<file path="src/rtl/play_judge_pkg.sv">
// Shared types and constants for the play-mode timing judge.
// Grade encoding, score constants and FSM states.
package play_judge_pkg;

    typedef enum logic [1:0] {
        GRADE_NONE    = 2'd0,
        GRADE_PERFECT = 2'd1,
        GRADE_GOOD    = 2'd2,
        GRADE_MISS    = 2'd3
    } grade_t;

    typedef enum logic [1:0] {
        ST_IDLE = 2'd0,
        ST_RUN  = 2'd1,
        ST_DONE = 2'd2
    } state_t;

    localparam int BASE_PERFECT = 300;
    localparam int BASE_GOOD    = 100;
    localparam int BASE_MISS    = 0;
    localparam int BONUS_CAP    = 100;

endpackage

</file>
<file path="src/rtl/play_judge_if.sv">
// Goal handshake between the song sequencer (master)
// and the judge (slave).
interface play_judge_if #(
    parameter int LANE_BITS  = 3,
    parameter int CLOCK_BITS = 20
);
    logic                  goal_valid;
    logic                  goal_ready;
    logic [LANE_BITS-1:0]  goal_lane;
    logic [CLOCK_BITS-1:0] goal_time;
    logic                  goal_last;

    modport master (
        output goal_valid,
        output goal_lane,
        output goal_time,
        output goal_last,
        input  goal_ready
    );

    modport slave (
        input  goal_valid,
        input  goal_lane,
        input  goal_time,
        input  goal_last,
        output goal_ready
    );
endinterface

</file>
<file path="src/rtl/play_judge_fifo.sv">
// Small synchronous FIFO of pending goals {lane, time}.
// Push while full is accepted only together with a pop.
module judge_fifo #(
    parameter int LANE_BITS  = 3,
    parameter int CLOCK_BITS = 20,
    parameter int DEPTH      = 4,
    localparam int PW        = $clog2(DEPTH),
    localparam int CW        = $clog2(DEPTH) + 1
) (
    input  logic                  clk,
    input  logic                  rst,
    input  logic                  flush,
    input  logic                  push,
    input  logic                  pop,
    input  logic [LANE_BITS-1:0]  in_lane,
    input  logic [CLOCK_BITS-1:0] in_time,
    output logic                  full,
    output logic                  empty,
    output logic [CW-1:0]         count,
    output logic [LANE_BITS-1:0]  head_lane,
    output logic [CLOCK_BITS-1:0] head_time
);
    logic [LANE_BITS-1:0]  lane_mem [DEPTH];
    logic [CLOCK_BITS-1:0] time_mem [DEPTH];
    logic [PW-1:0]         wr_ptr;
    logic [PW-1:0]         rd_ptr;
    logic                  do_push;
    logic                  do_pop;

    assign full      = count == CW'(DEPTH);
    assign empty     = count == '0;
    assign do_pop    = pop && !empty;
    assign do_push   = push && (!full || do_pop);
    assign head_lane = lane_mem[rd_ptr];
    assign head_time = time_mem[rd_ptr];

    always_ff @(posedge clk) begin
        if (do_push && !rst && !flush) begin
            lane_mem[wr_ptr] <= in_lane;
            time_mem[wr_ptr] <= in_time;
        end
    end

    always_ff @(posedge clk) begin
        if (rst || flush) begin
            wr_ptr <= '0;
            rd_ptr <= '0;
            count  <= '0;
        end else begin
            if (do_push) begin
                wr_ptr <= wr_ptr + PW'(1);
            end
            if (do_pop) begin
                rd_ptr <= rd_ptr + PW'(1);
            end
            count <= count + CW'(do_push) - CW'(do_pop);
        end
    end
endmodule

</file>
<file path="src/rtl/play_judge.sv">
// Multi-lane timing judge: grades hits against the head goal
// and keeps combo, per-grade counts and a saturating score.
module play_judge
    import play_judge_pkg::*;
#(
    parameter int LANES       = 7,
    parameter int LANE_BITS   = 3,
    parameter int CLOCK_BITS  = 20,
    parameter int DEPTH       = 4,
    parameter int PERFECT_WIN = 8,
    parameter int GOOD_WIN    = 24,
    parameter int SCORE_BITS  = 21,
    parameter int COMBO_BITS  = 12
) (
    input  logic                  clk,
    input  logic                  rst,
    input  logic                  start,
    input  logic                  abort,
    input  logic                  strict,
    input  logic                  tick,
    play_judge_if.slave           goal,
    input  logic [LANES-1:0]      hit,
    output logic [CLOCK_BITS-1:0] now,
    output logic                  judge_valid,
    output logic [1:0]            judge_grade,
    output logic [LANE_BITS-1:0]  judge_lane,
    output logic [SCORE_BITS-1:0] score,
    output logic [COMBO_BITS-1:0] combo,
    output logic [COMBO_BITS-1:0] max_combo,
    output logic [COMBO_BITS-1:0] perfect_cnt,
    output logic [COMBO_BITS-1:0] good_cnt,
    output logic [COMBO_BITS-1:0] miss_cnt,
    output logic                  busy,
    output logic                  done
);
    localparam int CW = $clog2(DEPTH) + 1;

    state_t                state;
    logic                  strict_q;
    logic                  last_seen;
    logic [LANES-1:0]      hit_pend;

    logic                  full;
    logic                  empty;
    logic [CW-1:0]         fifo_count;
    logic [CW-1:0]         count_after;
    logic [LANE_BITS-1:0]  head_lane;
    logic [CLOCK_BITS-1:0] head_time;

    logic                  run;
    logic                  restart;
    logic                  flush;
    logic                  push;
    logic                  pop;
    logic                  last_next;
    logic                  stray;
    logic [LANES-1:0]      hit_eff;
    logic [LANES-1:0]      lane_mask;
    logic [LANES-1:0]      consume;
    logic [LANES-1:0]      unconsumed;
    logic                  head_hit;
    logic [CLOCK_BITS:0]   d;
    logic [CLOCK_BITS:0]   abs_d;
    logic                  in_perf;
    logic                  in_good;
    logic                  late;
    grade_t                grade;

    logic [SCORE_BITS:0]   base;
    logic [SCORE_BITS:0]   bonus;
    logic [SCORE_BITS:0]   sum;
    logic [SCORE_BITS-1:0] score_next;
    logic [COMBO_BITS-1:0] combo_inc;

    function automatic logic [COMBO_BITS-1:0] sat_inc(
        input logic [COMBO_BITS-1:0] v
    );
        return (&v) ? v : v + COMBO_BITS'(1);
    endfunction

    judge_fifo #(
        .LANE_BITS (LANE_BITS),
        .CLOCK_BITS(CLOCK_BITS),
        .DEPTH     (DEPTH)
    ) u_fifo (
        .clk      (clk),
        .rst      (rst),
        .flush    (flush),
        .push     (push),
        .pop      (pop),
        .in_lane  (goal.goal_lane),
        .in_time  (goal.goal_time),
        .full     (full),
        .empty    (empty),
        .count    (fifo_count),
        .head_lane(head_lane),
        .head_time(head_time)
    );

    assign run     = state == ST_RUN;
    assign busy    = run;
    assign done    = state == ST_DONE;
    assign restart = start && !abort && !run;
    assign flush   = abort || restart;

    assign goal.goal_ready = run && !full && !last_seen;
    assign push      = goal.goal_valid && goal.goal_ready;
    assign last_next = last_seen || (push && goal.goal_last);

    // d is signed: sign bit set means the goal is still ahead of now
    assign hit_eff   = hit | hit_pend;
    assign lane_mask = LANES'(1) << head_lane;
    assign head_hit  = |(hit_eff & lane_mask);
    assign d         = {1'b0, now} - {1'b0, head_time};
    assign abs_d     = d[CLOCK_BITS] ? -d : d;
    assign in_perf   = abs_d <= (CLOCK_BITS+1)'(PERFECT_WIN);
    assign in_good   = abs_d <= (CLOCK_BITS+1)'(GOOD_WIN);
    assign late      = !d[CLOCK_BITS] && !in_good;

    always_comb begin
        grade = GRADE_NONE;
        if (run && !empty) begin
            unique case (1'b1)
                head_hit && in_perf:             grade = GRADE_PERFECT;
                head_hit && in_good && !in_perf: grade = GRADE_GOOD;
                late:                            grade = GRADE_MISS;
                default:                         grade = GRADE_NONE;
            endcase
        end
    end

    assign pop        = grade != GRADE_NONE;
    assign consume    = (grade == GRADE_PERFECT || grade == GRADE_GOOD)
                        ? lane_mask : '0;
    assign unconsumed = hit_eff & ~consume;
    assign stray      = tick && strict_q && (|unconsumed);
    assign count_after = fifo_count + CW'(push) - CW'(pop);

    always_comb begin
        base = '0;
        if (grade == GRADE_PERFECT) begin
            base = (SCORE_BITS+1)'(BASE_PERFECT);
        end else if (grade == GRADE_GOOD) begin
            base = (SCORE_BITS+1)'(BASE_GOOD);
        end
        bonus = (combo > COMBO_BITS'(BONUS_CAP))
                ? (SCORE_BITS+1)'(BONUS_CAP)
                : (SCORE_BITS+1)'(combo);
        sum        = {1'b0, score} + base + bonus;
        score_next = sum[SCORE_BITS] ? '1 : sum[SCORE_BITS-1:0];
        combo_inc  = sat_inc(combo);
    end

    always_ff @(posedge clk) begin
        if (rst) begin
            state       <= ST_IDLE;
            strict_q    <= 1'b0;
            last_seen   <= 1'b0;
            hit_pend    <= '0;
            now         <= '0;
            judge_valid <= 1'b0;
            judge_grade <= '0;
            judge_lane  <= '0;
            score       <= '0;
            combo       <= '0;
            max_combo   <= '0;
            perfect_cnt <= '0;
            good_cnt    <= '0;
            miss_cnt    <= '0;
        end else begin
            judge_valid <= 1'b0;
            if (abort) begin
                state     <= ST_IDLE;
                last_seen <= 1'b0;
                hit_pend  <= '0;
            end else if (restart) begin
                state       <= ST_RUN;
                strict_q    <= strict;
                last_seen   <= 1'b0;
                hit_pend    <= '0;
                now         <= '0;
                score       <= '0;
                combo       <= '0;
                max_combo   <= '0;
                perfect_cnt <= '0;
                good_cnt    <= '0;
                miss_cnt    <= '0;
            end else if (run) begin
                if (tick) begin
                    now <= now + CLOCK_BITS'(1);
                end
                hit_pend  <= tick ? '0 : unconsumed;
                last_seen <= last_next;
                if (last_next && count_after == '0) begin
                    state <= ST_DONE;
                end
                if (pop) begin
                    judge_valid <= 1'b1;
                    judge_grade <= grade;
                    judge_lane  <= head_lane;
                end
                case (grade)
                    GRADE_PERFECT, GRADE_GOOD: begin
                        combo <= combo_inc;
                        score <= score_next;
                        if (combo_inc > max_combo) begin
                            max_combo <= combo_inc;
                        end
                        if (grade == GRADE_PERFECT) begin
                            perfect_cnt <= sat_inc(perfect_cnt);
                        end else begin
                            good_cnt <= sat_inc(good_cnt);
                        end
                    end
                    GRADE_MISS: begin
                        combo    <= '0;
                        miss_cnt <= sat_inc(miss_cnt);
                    end
                    default: ;
                endcase
                // a stray hit dropped at the tick outranks this cycle's grade
                if (stray) begin
                    combo <= '0;
                end
            end
        end
    end
endmodule

</file>
<file path="src/flat_wrapper.sv">
// flat-port wrapper written by rule: the top's interface ports become plain ports
module play_judge_flat import play_judge_pkg::*;
#(
    parameter int LANES       = 7,
    parameter int LANE_BITS   = 3,
    parameter int CLOCK_BITS  = 20,
    parameter int DEPTH       = 4,
    parameter int PERFECT_WIN = 8,
    parameter int GOOD_WIN    = 24,
    parameter int SCORE_BITS  = 21,
    parameter int COMBO_BITS  = 12
)
  (clk, rst, start, abort, strict, tick, hit, now, judge_valid, judge_grade, judge_lane, score, combo, max_combo, perfect_cnt, good_cnt, miss_cnt, busy, done, goal_goal_valid, goal_goal_lane, goal_goal_time, goal_goal_last, goal_goal_ready);
  play_judge_if #(.LANE_BITS(LANE_BITS), .CLOCK_BITS(CLOCK_BITS)) goal_i ();
  input  logic clk;
  input  logic rst;
  input  logic start;
  input  logic abort;
  input  logic strict;
  input  logic tick;
  input  logic [LANES-1:0] hit;
  output logic [CLOCK_BITS-1:0] now;
  output logic judge_valid;
  output logic [1:0] judge_grade;
  output logic [LANE_BITS-1:0] judge_lane;
  output logic [SCORE_BITS-1:0] score;
  output logic [COMBO_BITS-1:0] combo;
  output logic [COMBO_BITS-1:0] max_combo;
  output logic [COMBO_BITS-1:0] perfect_cnt;
  output logic [COMBO_BITS-1:0] good_cnt;
  output logic [COMBO_BITS-1:0] miss_cnt;
  output logic busy;
  output logic done;
  input wire logic [$bits(goal_i.goal_valid)-1:0] goal_goal_valid;
  input wire logic [$bits(goal_i.goal_lane)-1:0] goal_goal_lane;
  input wire logic [$bits(goal_i.goal_time)-1:0] goal_goal_time;
  input wire logic [$bits(goal_i.goal_last)-1:0] goal_goal_last;
  output wire logic [$bits(goal_i.goal_ready)-1:0] goal_goal_ready;
  assign goal_i.goal_valid = goal_goal_valid;
  assign goal_i.goal_lane = goal_goal_lane;
  assign goal_i.goal_time = goal_goal_time;
  assign goal_i.goal_last = goal_goal_last;
  assign goal_goal_ready = goal_i.goal_ready;
  play_judge #(.LANES(LANES), .LANE_BITS(LANE_BITS), .CLOCK_BITS(CLOCK_BITS), .DEPTH(DEPTH), .PERFECT_WIN(PERFECT_WIN), .GOOD_WIN(GOOD_WIN), .SCORE_BITS(SCORE_BITS), .COMBO_BITS(COMBO_BITS)) u_core (.clk(clk), .rst(rst), .start(start), .abort(abort), .strict(strict), .tick(tick), .goal(goal_i), .hit(hit), .now(now), .judge_valid(judge_valid), .judge_grade(judge_grade), .judge_lane(judge_lane), .score(score), .combo(combo), .max_combo(max_combo), .perfect_cnt(perfect_cnt), .good_cnt(good_cnt), .miss_cnt(miss_cnt), .busy(busy), .done(done));
endmodule
</file>
<file path="config.mk">
export PLATFORM = ihp-sg13g2
export DESIGN_NAME = play_judge_flat
export DESIGN_NICKNAME = d
export VERILOG_FILES = /design/src/rtl/play_judge_pkg.sv /design/src/rtl/play_judge_if.sv /design/src/rtl/play_judge_fifo.sv /design/src/rtl/play_judge.sv /design/src/flat_wrapper.sv
export SDC_FILE = /design/constraint.sdc
export NUM_CORES = 1
export LEC_CHECK = 0
export ABC_AREA = 1
export BUFFER_PORTS_ARGS = -buffer_cell sg13g2_buf_2
export CORE_MARGIN = 18
export CORE_UTILIZATION = 50
export DETAILED_ROUTE_END_ITERATION = 10
export HOLD_SLACK_MARGIN = 0.03
export PLACE_DENSITY_LB_ADDON = 0.25
export RECOVER_POWER = 25
export SLEW_MARGIN = 0
export SYNTH_ARGS = -nofsm -noshare
export SYNTH_HDL_FRONTEND = slang
export SYNTH_SLANG_ARGS = --single-unit
</file>
<file path="constraint.sdc">
create_clock -name clk -period 7.6 [get_ports clk]
set_input_delay 1.14 -clock clk [delete_from_list [all_inputs] [get_ports clk]]
set_output_delay 1.14 -clock clk [all_outputs]
set_load 0.01 [all_outputs]
</file>
## Word-level counts from Yosys, hierarchy flattened

Memory sizes are Yosys's and may differ from the RTL's. A register that Yosys moved wholly into a read port is not among the register bits.
Index checks and enable logic that the tools add are counted.

- Bits in registers: 125
- Memory bits (writable): 92
- Input port bits: 38
- Output and inout port bits: 110
- Word-level logic and storage cells: 170
- Memories: 2

- Add/sub/neg operators: 15
- Magnitude comparators: 4
- Equal/unequal tests: 10
- Shift-type cells: 1
- Muxes and demuxes: 48
- Bitwise gates (word level): 7
- Reduce and logical (&&, ||, !) cells: 65

Memories:

| name | words | width | read ports | clocked after Yosys merged registers in | write ports | RTL line | source |
|---|---|---|---|---|---|---|---|
| u_core.u_fifo.time_mem | 4 | 20 | 1 | 1 | 1 | play_judge_fifo.sv:24 | `logic [CLOCK_BITS-1:0] time_mem [DEPTH];` |
| u_core.u_fifo.lane_mem | 4 | 3 | 1 | 1 | 1 | play_judge_fifo.sv:23 | `logic [LANE_BITS-1:0] lane_mem [DEPTH];` |

Operators with widths:

| cell | number |
|---|---|
| $mux W12 | 23 |
| $mux W21 | 5 |
| $mux W20 | 3 |
| $add A12 B1 Y12 const B | 4 |
| $reduce_and A12 Y1 | 4 |
| $pmux W12 S2 | 1 |
| $add A21 B22 Y22 | 1 |
| $add A22 B22 Y22 | 1 |
| $mux W22 | 1 |
| $le A21 B4 Y1 const B | 1 |
| $le A21 B5 Y1 const B | 1 |
| $mux W7 | 3 |
| $neg A21 Y21 | 1 |
| $sub A20 B20 Y21 | 1 |
| $add A20 B1 Y20 const B | 1 |
| $logic_and A1 B1 Y1 | 18 |
| $reduce_bool A2 Y1 | 8 |
| $and A7 B7 Y7 | 2 |
| $reduce_or A7 Y1 | 2 |
| $gt A12 B12 Y1 | 1 |
| $gt A12 B7 Y1 const B | 1 |
| $reduce_and A4 Y1 | 3 |
| $logic_not A1 Y1 | 10 |
| $mux W2 | 5 |
| 22 further kinds | 49 |

## Longest topological paths before layout

Gate-level depths: netlist (run 1).

- Depth after elaboration: 18
- Gate-level depth with buffers: 57
- Gate-level depth less buffers: 53

## Hierarchy

From an unflattened synthesis (run 1), not the netlist that was laid out.

- Cell total of the unflattened synthesis: 1639
- Area total of the unflattened synthesis: 23719.7 um^2

Modules (own cells, without submodules):

| module | instances | cells each | area an instance (um^2) | seq. area each (um^2) |
|---|---|---|---|---|
| play_judge | 1 | 1253 | 15310.8 | 5780.7 |
| judge_fifo | 1 | 386 | 8408.9 | 4947.9 |

## Least setup slack after synthesis (run 1)

OpenSTA, ideal clock, no wires.

- Path type: reg-to-reg
- Start: register (tool-made name)
- End: register u_core.score[5]
- Library setup time: 0.126 ns
- Arrival: 4.205 ns
- Data required time: 7.474 ns
- Path slack: 3.269 ns
- Stages on the path, launching flop included: 51
- Buffers on the path: 6
- Clock period less this slack: 4.331 ns
- Cells stage by stage: dfrbpq_1 -> buf_16 -> buf_16 -> buf_16 -> o21ai_1 -> nand2_1 -> nand2_2 -> and2_1 -> nand3_1 -> nand2_2 -> nand3_1 -> nand2_2 -> nand3_1 -> nand2_2 -> nand3_1 -> nand2_2 -> nand3_1 -> nand2_2 -> [15 not listed] -> buf_2 -> nand2_2 -> buf_8 -> nand2_2 -> nand3_1 -> nand3_1 -> o21ai_1 -> nand3_1 -> nand3_1 -> nand3_1 -> nand2_2 -> nand4_1 -> nor2_2 -> nand3_1 -> nor2_2 -> buf_8 -> o21ai_1 -> a21oi_2

RTL lines:

| what | RTL line | source |
|---|---|---|
| to (signal assigned) | play_judge.sv:205 | `score <= score_next;` |
| to (decl) | play_judge.sv:27 | `output logic [SCORE_BITS-1:0] score,` |

==> results.cfg, run 1 <==
[timing]
setup-violations-final = 0
grt_setup_unrepaired = no
timing.final.crit_share = 0.717
tightest_slew_ns = 0.421
relSlewSlack = 0.832
timing.final.max_slew_violations = 0
fin_setup_tns_ns = 0
clock_skew_ns = 0.0113
finalCriticalPeriod_ns = 5.45
fanout_violations = 0
finalWorstSetupSlack_ns = 2.15
fmax_ghz = 0.184
final-hold-violation-count = 0

[cts]
clk_pin_slew_worst_paths_ns = 0.03
cts_sinks = 219
clockRootBuffer = buf_8
clk_latency_ns = 0.31
cts_tree = built
cts_buffers = 33
cts_buffer_depth = 3
ctsHoldBuffers = 0
cts_setup_buffers = 0
cts_resized = 0
h-tree-depth = 2

[final_layout]
drive_above_1_share = 0.0698
syn_to_final_growth_pct = 17.2
final_nets = 2189
fin_area_sq_mm = 0.0273
stdcell_count = 2150
antenna_cells = 0

[run_status]
status = finished clean

[die]
fp.dieH_microns = 252
ios = 148
core_sq_mm = 0.0456
die_area_sq_mm = 0.0634
start_util = 0.510
die_w_microns = 252
num_rows = 56
nWellTaps = 0

[grt]
grt_max_degree = 9
grt_pass1_vias = 11500
grt_pass1_wl_microns = 73100
grt_usage = 0.0955
grt.overflow.total = 0
antenna_found_initial = 0

[synthesis]
syn_inst = 1737
ys_ff_latch = 219
ys_warn_count = 1
synth_cell_types = 35
synth_top_area_share = 0.461
synthFlopType = dfrbpq_1
ys_seq_area_frac = 0.461
yosysMostFrequentCell = nand2_1
netlist_area_sq_mm = 0.0233
yosysTopAreaCell = dfrbpq_1
syn_avg_cell_area_sq_um = 13.4
synthTopCellsByCount = nand2_1 (323), inv_1 (242), dfrbpq_1 (219), nor2_1 (190), o21ai_1 (186)
yosys-top-cells-area = dfrbpq_1 (46%), nand2_1 (10%), o21ai_1 (7.2%)

[worst_setup_path]
cpMostUsedCell = nand3_1
cp-start-kind = flip-flop
crit_family = simple AND/OR/NAND/NOR gates
critPathSlowestCell = nand4_1
arrival_ns = 5.63
critPathMaxStageDelay_ns = 0.35
worstPathRequired_ns = 7.78
crit_type = flip-flop to flip-flop
crit_buf_inv = 5
cp_max_fo = 8
end_kind = flip-flop

[power_and_ir_drop]
leakage_nw = 1250
p_per_area_mw_per_mm2 = 104
peakVddDrop_uv = 2730

[placement]
dpl_cell_area_sq_mm = 0.0260
finalWeightedCongestion = 0.486
dp.cells = 2116
dp_hpwl_microns = 37900
port_buffers = 147
pre_cts_slack_ns = 2.22

[min_path]
min_from = u_core.u_fifo.time_mem[2][19]$_DFFE_PP_
hp-class = flip-flop to flip-flop

[drt]
first_pass_iters = 4
wire_per_inst_microns = 21.6
vias_per_cell = 5.51
vias = 11800
drc_errors = 0
wirelength_microns = 46400
antenna_left = 0
first_iter_violations = 675

[job]
drv_cap = 0
-- per-stage QoR --
stage	hold WS [ns]	total power [mW]	utilization
after floorplan	0.268	1.85	-
after global placement	0.277	1.92	0.570
after detailed placement	0.282	1.93	0.570
after CTS	0.290	2.86	0.601
after global routing	0.305	2.94	0.598
final	0.289	2.85	0.598
-- worst paths after layout --
path	slack (ns)	cells after the start	endpoint
setup / recovery	2.15	49	u_core.score[6]$_SDFFE_PP0P_
hold / removal	0.29	2	u_core.u_fifo.time_mem[2][19]$_DFFE_PP_
setup reg to reg	2.15	49	u_core.score[6]$_SDFFE_PP0P_
hold reg to reg	0.29	2	u_core.u_fifo.time_mem[2][19]$_DFFE_PP_
-- layer usage --
metal	vias to the layer above	routed length, microns	track usage
Metal5	-	20	0
Metal4	2	1400	0.00103
Metal3	246	20100	0.150
Metal2	5258	24800	0.240
Metal1	6343	-	-
-- registers in the layout, indices dropped and copies added (netlist names), named ones only --
register and count:
u_core.combo 12, u_core.good_cnt 12, u_core.hit_pend 7, u_core.judge_grade 2
u_core.judge_lane 3, u_core.judge_valid 1, u_core.last_seen 1, u_core.max_combo 12
u_core.miss_cnt 12, u_core.now 20, u_core.perfect_cnt 12, u_core.score 21
u_core.state 2, u_core.strict_q 1, u_core.u_fifo.count 3, u_core.u_fifo.lane_mem 12
u_core.u_fifo.rd_ptr 2, u_core.u_fifo.time_mem 80, u_core.u_fifo.wr_ptr 2
-- worst min-delay path, cell delays in order (launching register included) --
cell and delay (ns):
dfrbpq_1 0.18, nand2_1 0.04, o21ai_1 0.04
-- cell usage in the layout, fill, tap and decap left out, drive strengths merged, types with 41 or more instances in the layout --
cell type and instances:
dfrbpq 219, o21ai 186, nand3 86, inv 247, nor3 58, a21oi 176
nor2b 41, buf 265, nor2 195, nand2 349, tiehi 219
-- final cells by class --
cell class	count	area [sq um]
Clock buffer	34	1430
Fill cell	2587	18300
Inverter	247	1360
Multi-Input combinational cell	1200	10400
Sequential cell	219	10700
Tie cell	219	1590
Timing Repair Buffer	231	1800
-- logic make-up after synthesis --
kind of cell | after synthesis | share of synthesized area
buffers and inverters | 317 | 0.0933
and+or+nand+nor | 783 | 0.270
other | 1 | 0.000312
DFF | 219 | 0.461
AOI/OAI and AO/OA | 380 | 0.152
xor gates and xnor gates | 37 | 0.0231
-- power breakdown --
group | switching (mW) | internal, mW
clock | 0.332 | 0.599
combinational | 0.181 | 0.109
sequential | 0.0154 | 1.61
total | 0.528 | 2.32
Note: power is estimated with default switching activity, not from simulation.
==> run 2, diff against run 1 <==
==> constraint.sdc (replaced) <==
create_clock -name clk -period 5.01 [get_ports clk]
set_input_delay 0.7515 -clock clk [delete_from_list [all_inputs] [get_ports clk]]
set_output_delay 0.7515 -clock clk [all_outputs]
set_load 0.01 [all_outputs]
==> results.cfg, run 2 (synthesis gave the netlist of run 1 again) <==
[grt]
grt_usage = 0.0952
metal3_usage = 0.151
grt.overflow.total = 0
use_metal2 = 0.239
grt_max_degree = 9
use_metal4 = 0
grt_pass1_wl_microns = 73200
grt_pass1_vias = 11600
antenna_found_initial = 0
grt_busiest_layer = Metal2

[power_and_ir_drop]
p_comb_frac = 0.109
peakVddDrop_uv = 3730
power_frac_seq = 0.566
p_per_area_mw_per_mm2 = 156
internal_power_mw = 3.53
p_total_mw = 4.35
pwr-share-clk = 0.325
leakage_nw = 1220
p_sw_frac = 0.188
p_sw_mw = 0.817

[worst_setup_path]
end_kind = flip-flop
crit_type = flip-flop to flip-flop
worstPathRequired_ns = 5.18
r2r-end = u_core.score[4]$_SDFFE_PP0P_
cp_max_fo = 8
crit_cells = 46
cpMostUsedCell = nand3_1
r2r_cells = 46
cp-start-kind = flip-flop
crit_buf_inv = 7
reg2reg_slack_ns = 0.17
crit_family = simple AND/OR/NAND/NOR gates
critPathMaxStageDelay_ns = 0.24
critPathSlowestCell = dfrbpq_2
arrival_ns = 5.01

[placement]
pre_cts_slack_ns = -0.104
finalWeightedCongestion = 0.478
dp_hpwl_microns = 38200
port_buffers = 147

[min_path]
min_from = u_core.u_fifo.lane_mem[3][1]$_DFFE_PP_
min_to = u_core.u_fifo.lane_mem[3][1]$_DFFE_PP_
worstHoldPathCells = 2
hp-class = flip-flop to flip-flop

[drt]
metal3_length_microns = 20200
first_iter_violations = 680
wire_per_inst_microns = 21.6
wl_metal2_microns = 25800
drc_errors = 0
wirelength_microns = 47600
vias = 12100
vias_per_cell = 5.50
antenna_left = 0
wl_metal4_microns = 1580
first_pass_iters = 7

[cts]
cts_buffers = 33
h-tree-depth = 2
clk_pin_slew_worst_paths_ns = 0.03
cts_sinks = 219
cts_buffer_depth = 3
ctsHoldBuffers = 0
clockRootBuffer = buf_8
clk_latency_ns = 0.30
cts_tree = built

[final_layout]
final_cell_mix = nand2_1 (317), inv_1 (240), tiehi (219)
regMostFlops = u_core.u_fifo.time_mem
antenna_cells = 0
regArea_sq_mm = 0.0107
final_common_cell = nand2_1
drive_above_1_share = 0.0841
final_nets = 2239
syn_to_final_growth_pct = 19.6
largest_reg_flops = 80
fillers = 2554
reg_top3 = u_core.u_fifo.time_mem: 80 flops, u_core.score: 21 flops, u_core.now: 20 flops
multi_input_area_sq_mm = 0.0105

[timing]
fanout_violations = 0
timing.final.crit_share = 0.966
clock_skew_ns = 0.0127
grt_setup_unrepaired = yes
timing.final.max_slew_violations = 0
hold_slack_ns = 0.288
fmax_ghz = 0.207
setup-violations-final = 0
finalWorstSetupSlack_ns = 0.171
finalCriticalPeriod_ns = 4.84
tightest_slew_ns = 0.370
relSlewSlack = 0.852
final-hold-violation-count = 0

[run_status]
status = finished clean

[job]
drv_cap = 0

[die]
start_util = 0.510
fp.dieH_microns = 252
nWellTaps = 0
num_rows = 56
die_area_sq_mm = 0.0634
core_sq_mm = 0.0456
die_w_microns = 252
ios = 148
-- run 2: changes by cell type in the layout (fill, tap and decap cells not counted), sizes merged --
| cell | change |
|---|---|
| buf | +50 |
-- run 2: layout make-up --
type / count / area share
multi-input cells: 1200 / 0.375
tie cells: 219 / 0.0570
flip-flops and latches: 219 / 0.385
repair buffers: 281 / 0.0823
inverters: 247 / 0.0490
clock buffers: 34 / 0.0514
-- run 2: repair_timing --
| action | 4_1_cts | 5_1_grt |
|---|---|---|
| resized for setup | 1 | 37 |
| setup buffers | 1 | 40 |
| endpoints found under the setup margin | 8 | 26 |
| pin swaps | 1 | 26 |
-- run 2: power by group through the flow --
stage / combinational (mW) / sequential (mW) / clock, mW
detailed placement: 0.444 / 2.48 / 0
global placement: 0.434 / 2.48 / 0
finish: 0.475 / 2.46 / 1.41
floorplan: 0.334 / 2.48 / 0
CTS: 0.446 / 2.46 / 1.43
global route: 0.537 / 2.46 / 1.49
-- run 2: metal layers --
metal	up-vias	share of wire
Metal3	282	0.42
Metal2	5372	0.54
Metal1	6448	-
Metal4	4	0.033
Metal5	-	0.000084
-- run 2: worst max-delay path by stage --
stage | from | endpoint
final | flip-flop | u_core.score[4]$_SDFFE_PP0P_
after global routing | flip-flop | u_core.score[4]$_SDFFE_PP0P_
after CTS | flip-flop | u_core.score[4]$_SDFFE_PP0P_
after detailed placement | flip-flop | u_core.score[4]$_SDFFE_PP0P_
after global placement | flip-flop | u_core.score[6]$_SDFFE_PP0P_
after floorplan | flip-flop | u_core.score[5]$_SDFFE_PP0P_
-- run 2: worst min-delay path: stages, from the launching register on --
cell	delay (ns)
dfrbpq_1	0.18
nand2_1	0.04
o21ai_1	0.04
-- run 2: stage by stage --
step,util,cell area [sq um],TNS (ns),cells
2_1_floorplan,-,24900,0,1955
5_1_grt,0.611,27900,-4.25,2200
3_3_place_gp,0.572,26100,0,2125
4_1_cts,0.604,27500,0,2160
3_5_place_dp,0.572,26100,-0.735,2125
6_report,0.611,27900,0,2200
==> run 3, diff against run 2 <==
--- a/config.mk
+++ b/config.mk
@@ -12,7 +12,7 @@
 export DETAILED_ROUTE_END_ITERATION = 10
 export HOLD_SLACK_MARGIN = 0.03
 export PLACE_DENSITY_LB_ADDON = 0.25
-export RECOVER_POWER = 25
+export RECOVER_POWER = 50
 export SLEW_MARGIN = 0
 export SYNTH_ARGS = -nofsm -noshare
 export SYNTH_HDL_FRONTEND = slang
==> results.cfg, run 3 (synthesis gave the netlist of run 1 again) <==
[drt]
first_pass_iters = 5
metal3_length_microns = 20200
drc_errors = 0
antenna_left = 0
wire_per_inst_microns = 21.6
vias_per_cell = 5.48
wirelength_microns = 47600
first_iter_violations = 644
wl_metal4_microns = 1580
vias = 12100
wl_metal2_microns = 25800
top_layer = Metal5

[final_layout]
drive_above_1_share = 0.0795
stdcell_count = 2200
final_cell_mix = nand2_1 (317), inv_1 (240), tiehi (219)
regMostFlops = u_core.u_fifo.time_mem
final_common_cell = nand2_1
reg_top3 = u_core.u_fifo.time_mem: 80 flops, u_core.score: 21 flops, u_core.now: 20 flops
antenna_cells = 0
final_nets = 2239
largest_reg_flops = 80
finish.utilization = 0.610
syn_to_final_growth_pct = 19.6
fin_area_sq_mm = 0.0278

[timing]
fin_setup_tns_ns = 0
timing.final.crit_share = 0.966
fanout_violations = 0
relSlewSlack = 0.856
clock_skew_ns = 0.0120
hold_slack_ns = 0.287
tightest_slew_ns = 0.360
timing.final.max_slew_violations = 0
grt_setup_unrepaired = yes
setup-violations-final = 0
fmax_ghz = 0.207
finalWorstSetupSlack_ns = 0.172
finalCriticalPeriod_ns = 4.84
final-hold-violation-count = 0

[power_and_ir_drop]
pwr-share-clk = 0.324
internal_power_mw = 3.53
p_per_area_mw_per_mm2 = 156
p_comb_frac = 0.109
power_frac_seq = 0.566
p_sw_frac = 0.188
p_sw_mw = 0.816
peakVddDrop_uv = 3720
leakage_nw = 1220
p_total_mw = 4.35

[min_path]
worstHoldPathCells = 2
min_to = u_core.u_fifo.time_mem[3][16]$_DFFE_PP_
min_from = u_core.u_fifo.time_mem[3][16]$_DFFE_PP_
hp-class = flip-flop to flip-flop

[cts]
clk_pin_slew_worst_paths_ns = 0.03
h-tree-depth = 2
clk_latency_ns = 0.30
cts_tree = built
clockRootBuffer = buf_8
cts_buffer_depth = 3
cts_sinks = 219
cts_buffers = 33

[worst_setup_path]
cp_max_fo = 8
worstPathRequired_ns = 5.18
critPathMaxStageDelay_ns = 0.24
crit_type = flip-flop to flip-flop
critPathSlowestCell = dfrbpq_2
crit_buf_inv = 7
arrival_ns = 5.01
cpMostUsedCell = nand3_1
crit_family = simple AND/OR/NAND/NOR gates
r2r-end = u_core.score[4]$_SDFFE_PP0P_
end_kind = flip-flop
r2r_cells = 46
cp-start-kind = flip-flop
reg2reg_slack_ns = 0.17

[placement]
finalWeightedCongestion = 0.478
dp_hpwl_microns = 38200
dpl_cell_area_sq_mm = 0.0261
pre_cts_slack_ns = -0.104
dp.cells = 2125
port_buffers = 147

[die]
nWellTaps = 0
start_util = 0.510
fp.dieH_microns = 252
core_sq_mm = 0.0456
die_area_sq_mm = 0.0634
die_w_microns = 252
ios = 148
num_rows = 56

[job]
drv_cap = 0

[grt]
grt_pass1_vias = 11600
grt_usage = 0.0952
antenna_found_initial = 0
grt_pass1_wl_microns = 73200
grt.overflow.total = 0
grt_max_degree = 9

[run_status]
status = finished clean
## run 3: changes by cell type in the layout (fill, tap and decap cells not counted)
cell and delta:
buf_1 +10, buf_2 -10
## run 3: cell type report
cell class / count / area [sq um]
Clock buffer: 34 / 1430
Fill cell: 2559 / 17800
Inverter: 247 / 1360
Multi-Input combinational cell: 1200 / 10500
Sequential cell: 219 / 10700
Tie cell: 219 / 1590
Timing Repair Buffer: 281 / 2270
## run 3: worst max-delay path by stage
stage / cells after the start / from / endpoint
2_1_floorplan: 50 / flip-flop / u_core.score[5]$_SDFFE_PP0P_
3_3_place_gp: 50 / flip-flop / u_core.score[6]$_SDFFE_PP0P_
3_5_place_dp: 50 / flip-flop / u_core.score[4]$_SDFFE_PP0P_
4_1_cts: 49 / flip-flop / u_core.score[4]$_SDFFE_PP0P_
5_1_grt: 45 / flip-flop / u_core.score[4]$_SDFFE_PP0P_
6_report: 46 / flip-flop / u_core.score[4]$_SDFFE_PP0P_
## run 3: worst min-delay path, stage by stage, from the launching register on
cell	delay, ns
dfrbpq_1	0.17
nand2_1	0.04
o21ai_1	0.04
## run 3: timing repair
action	4_1_cts	5_1_grt
hold buffers	0	0
endpoints found under the setup margin	8	26
pin swaps	1	26
gates resized for setup	1	37
cloned	0	0
setup buffers	1	40
## run 3: routing by layer
metal,up-vias,GRT usage
Metal3,270,0.151
Metal4,4,0
Metal2,5345,0.239
Metal1,6446,-
Metal5,-,0
## run 3: power by group through the flow
stage / Clock [mW] / Sequential, mW / Combinational [mW]
after floorplan: 0 / 2.48 / 0.334
after global placement: 0 / 2.48 / 0.434
after detailed placement: 0 / 2.48 / 0.444
after CTS: 1.43 / 2.46 / 0.446
after global routing: 1.49 / 2.46 / 0.537
final: 1.41 / 2.46 / 0.475
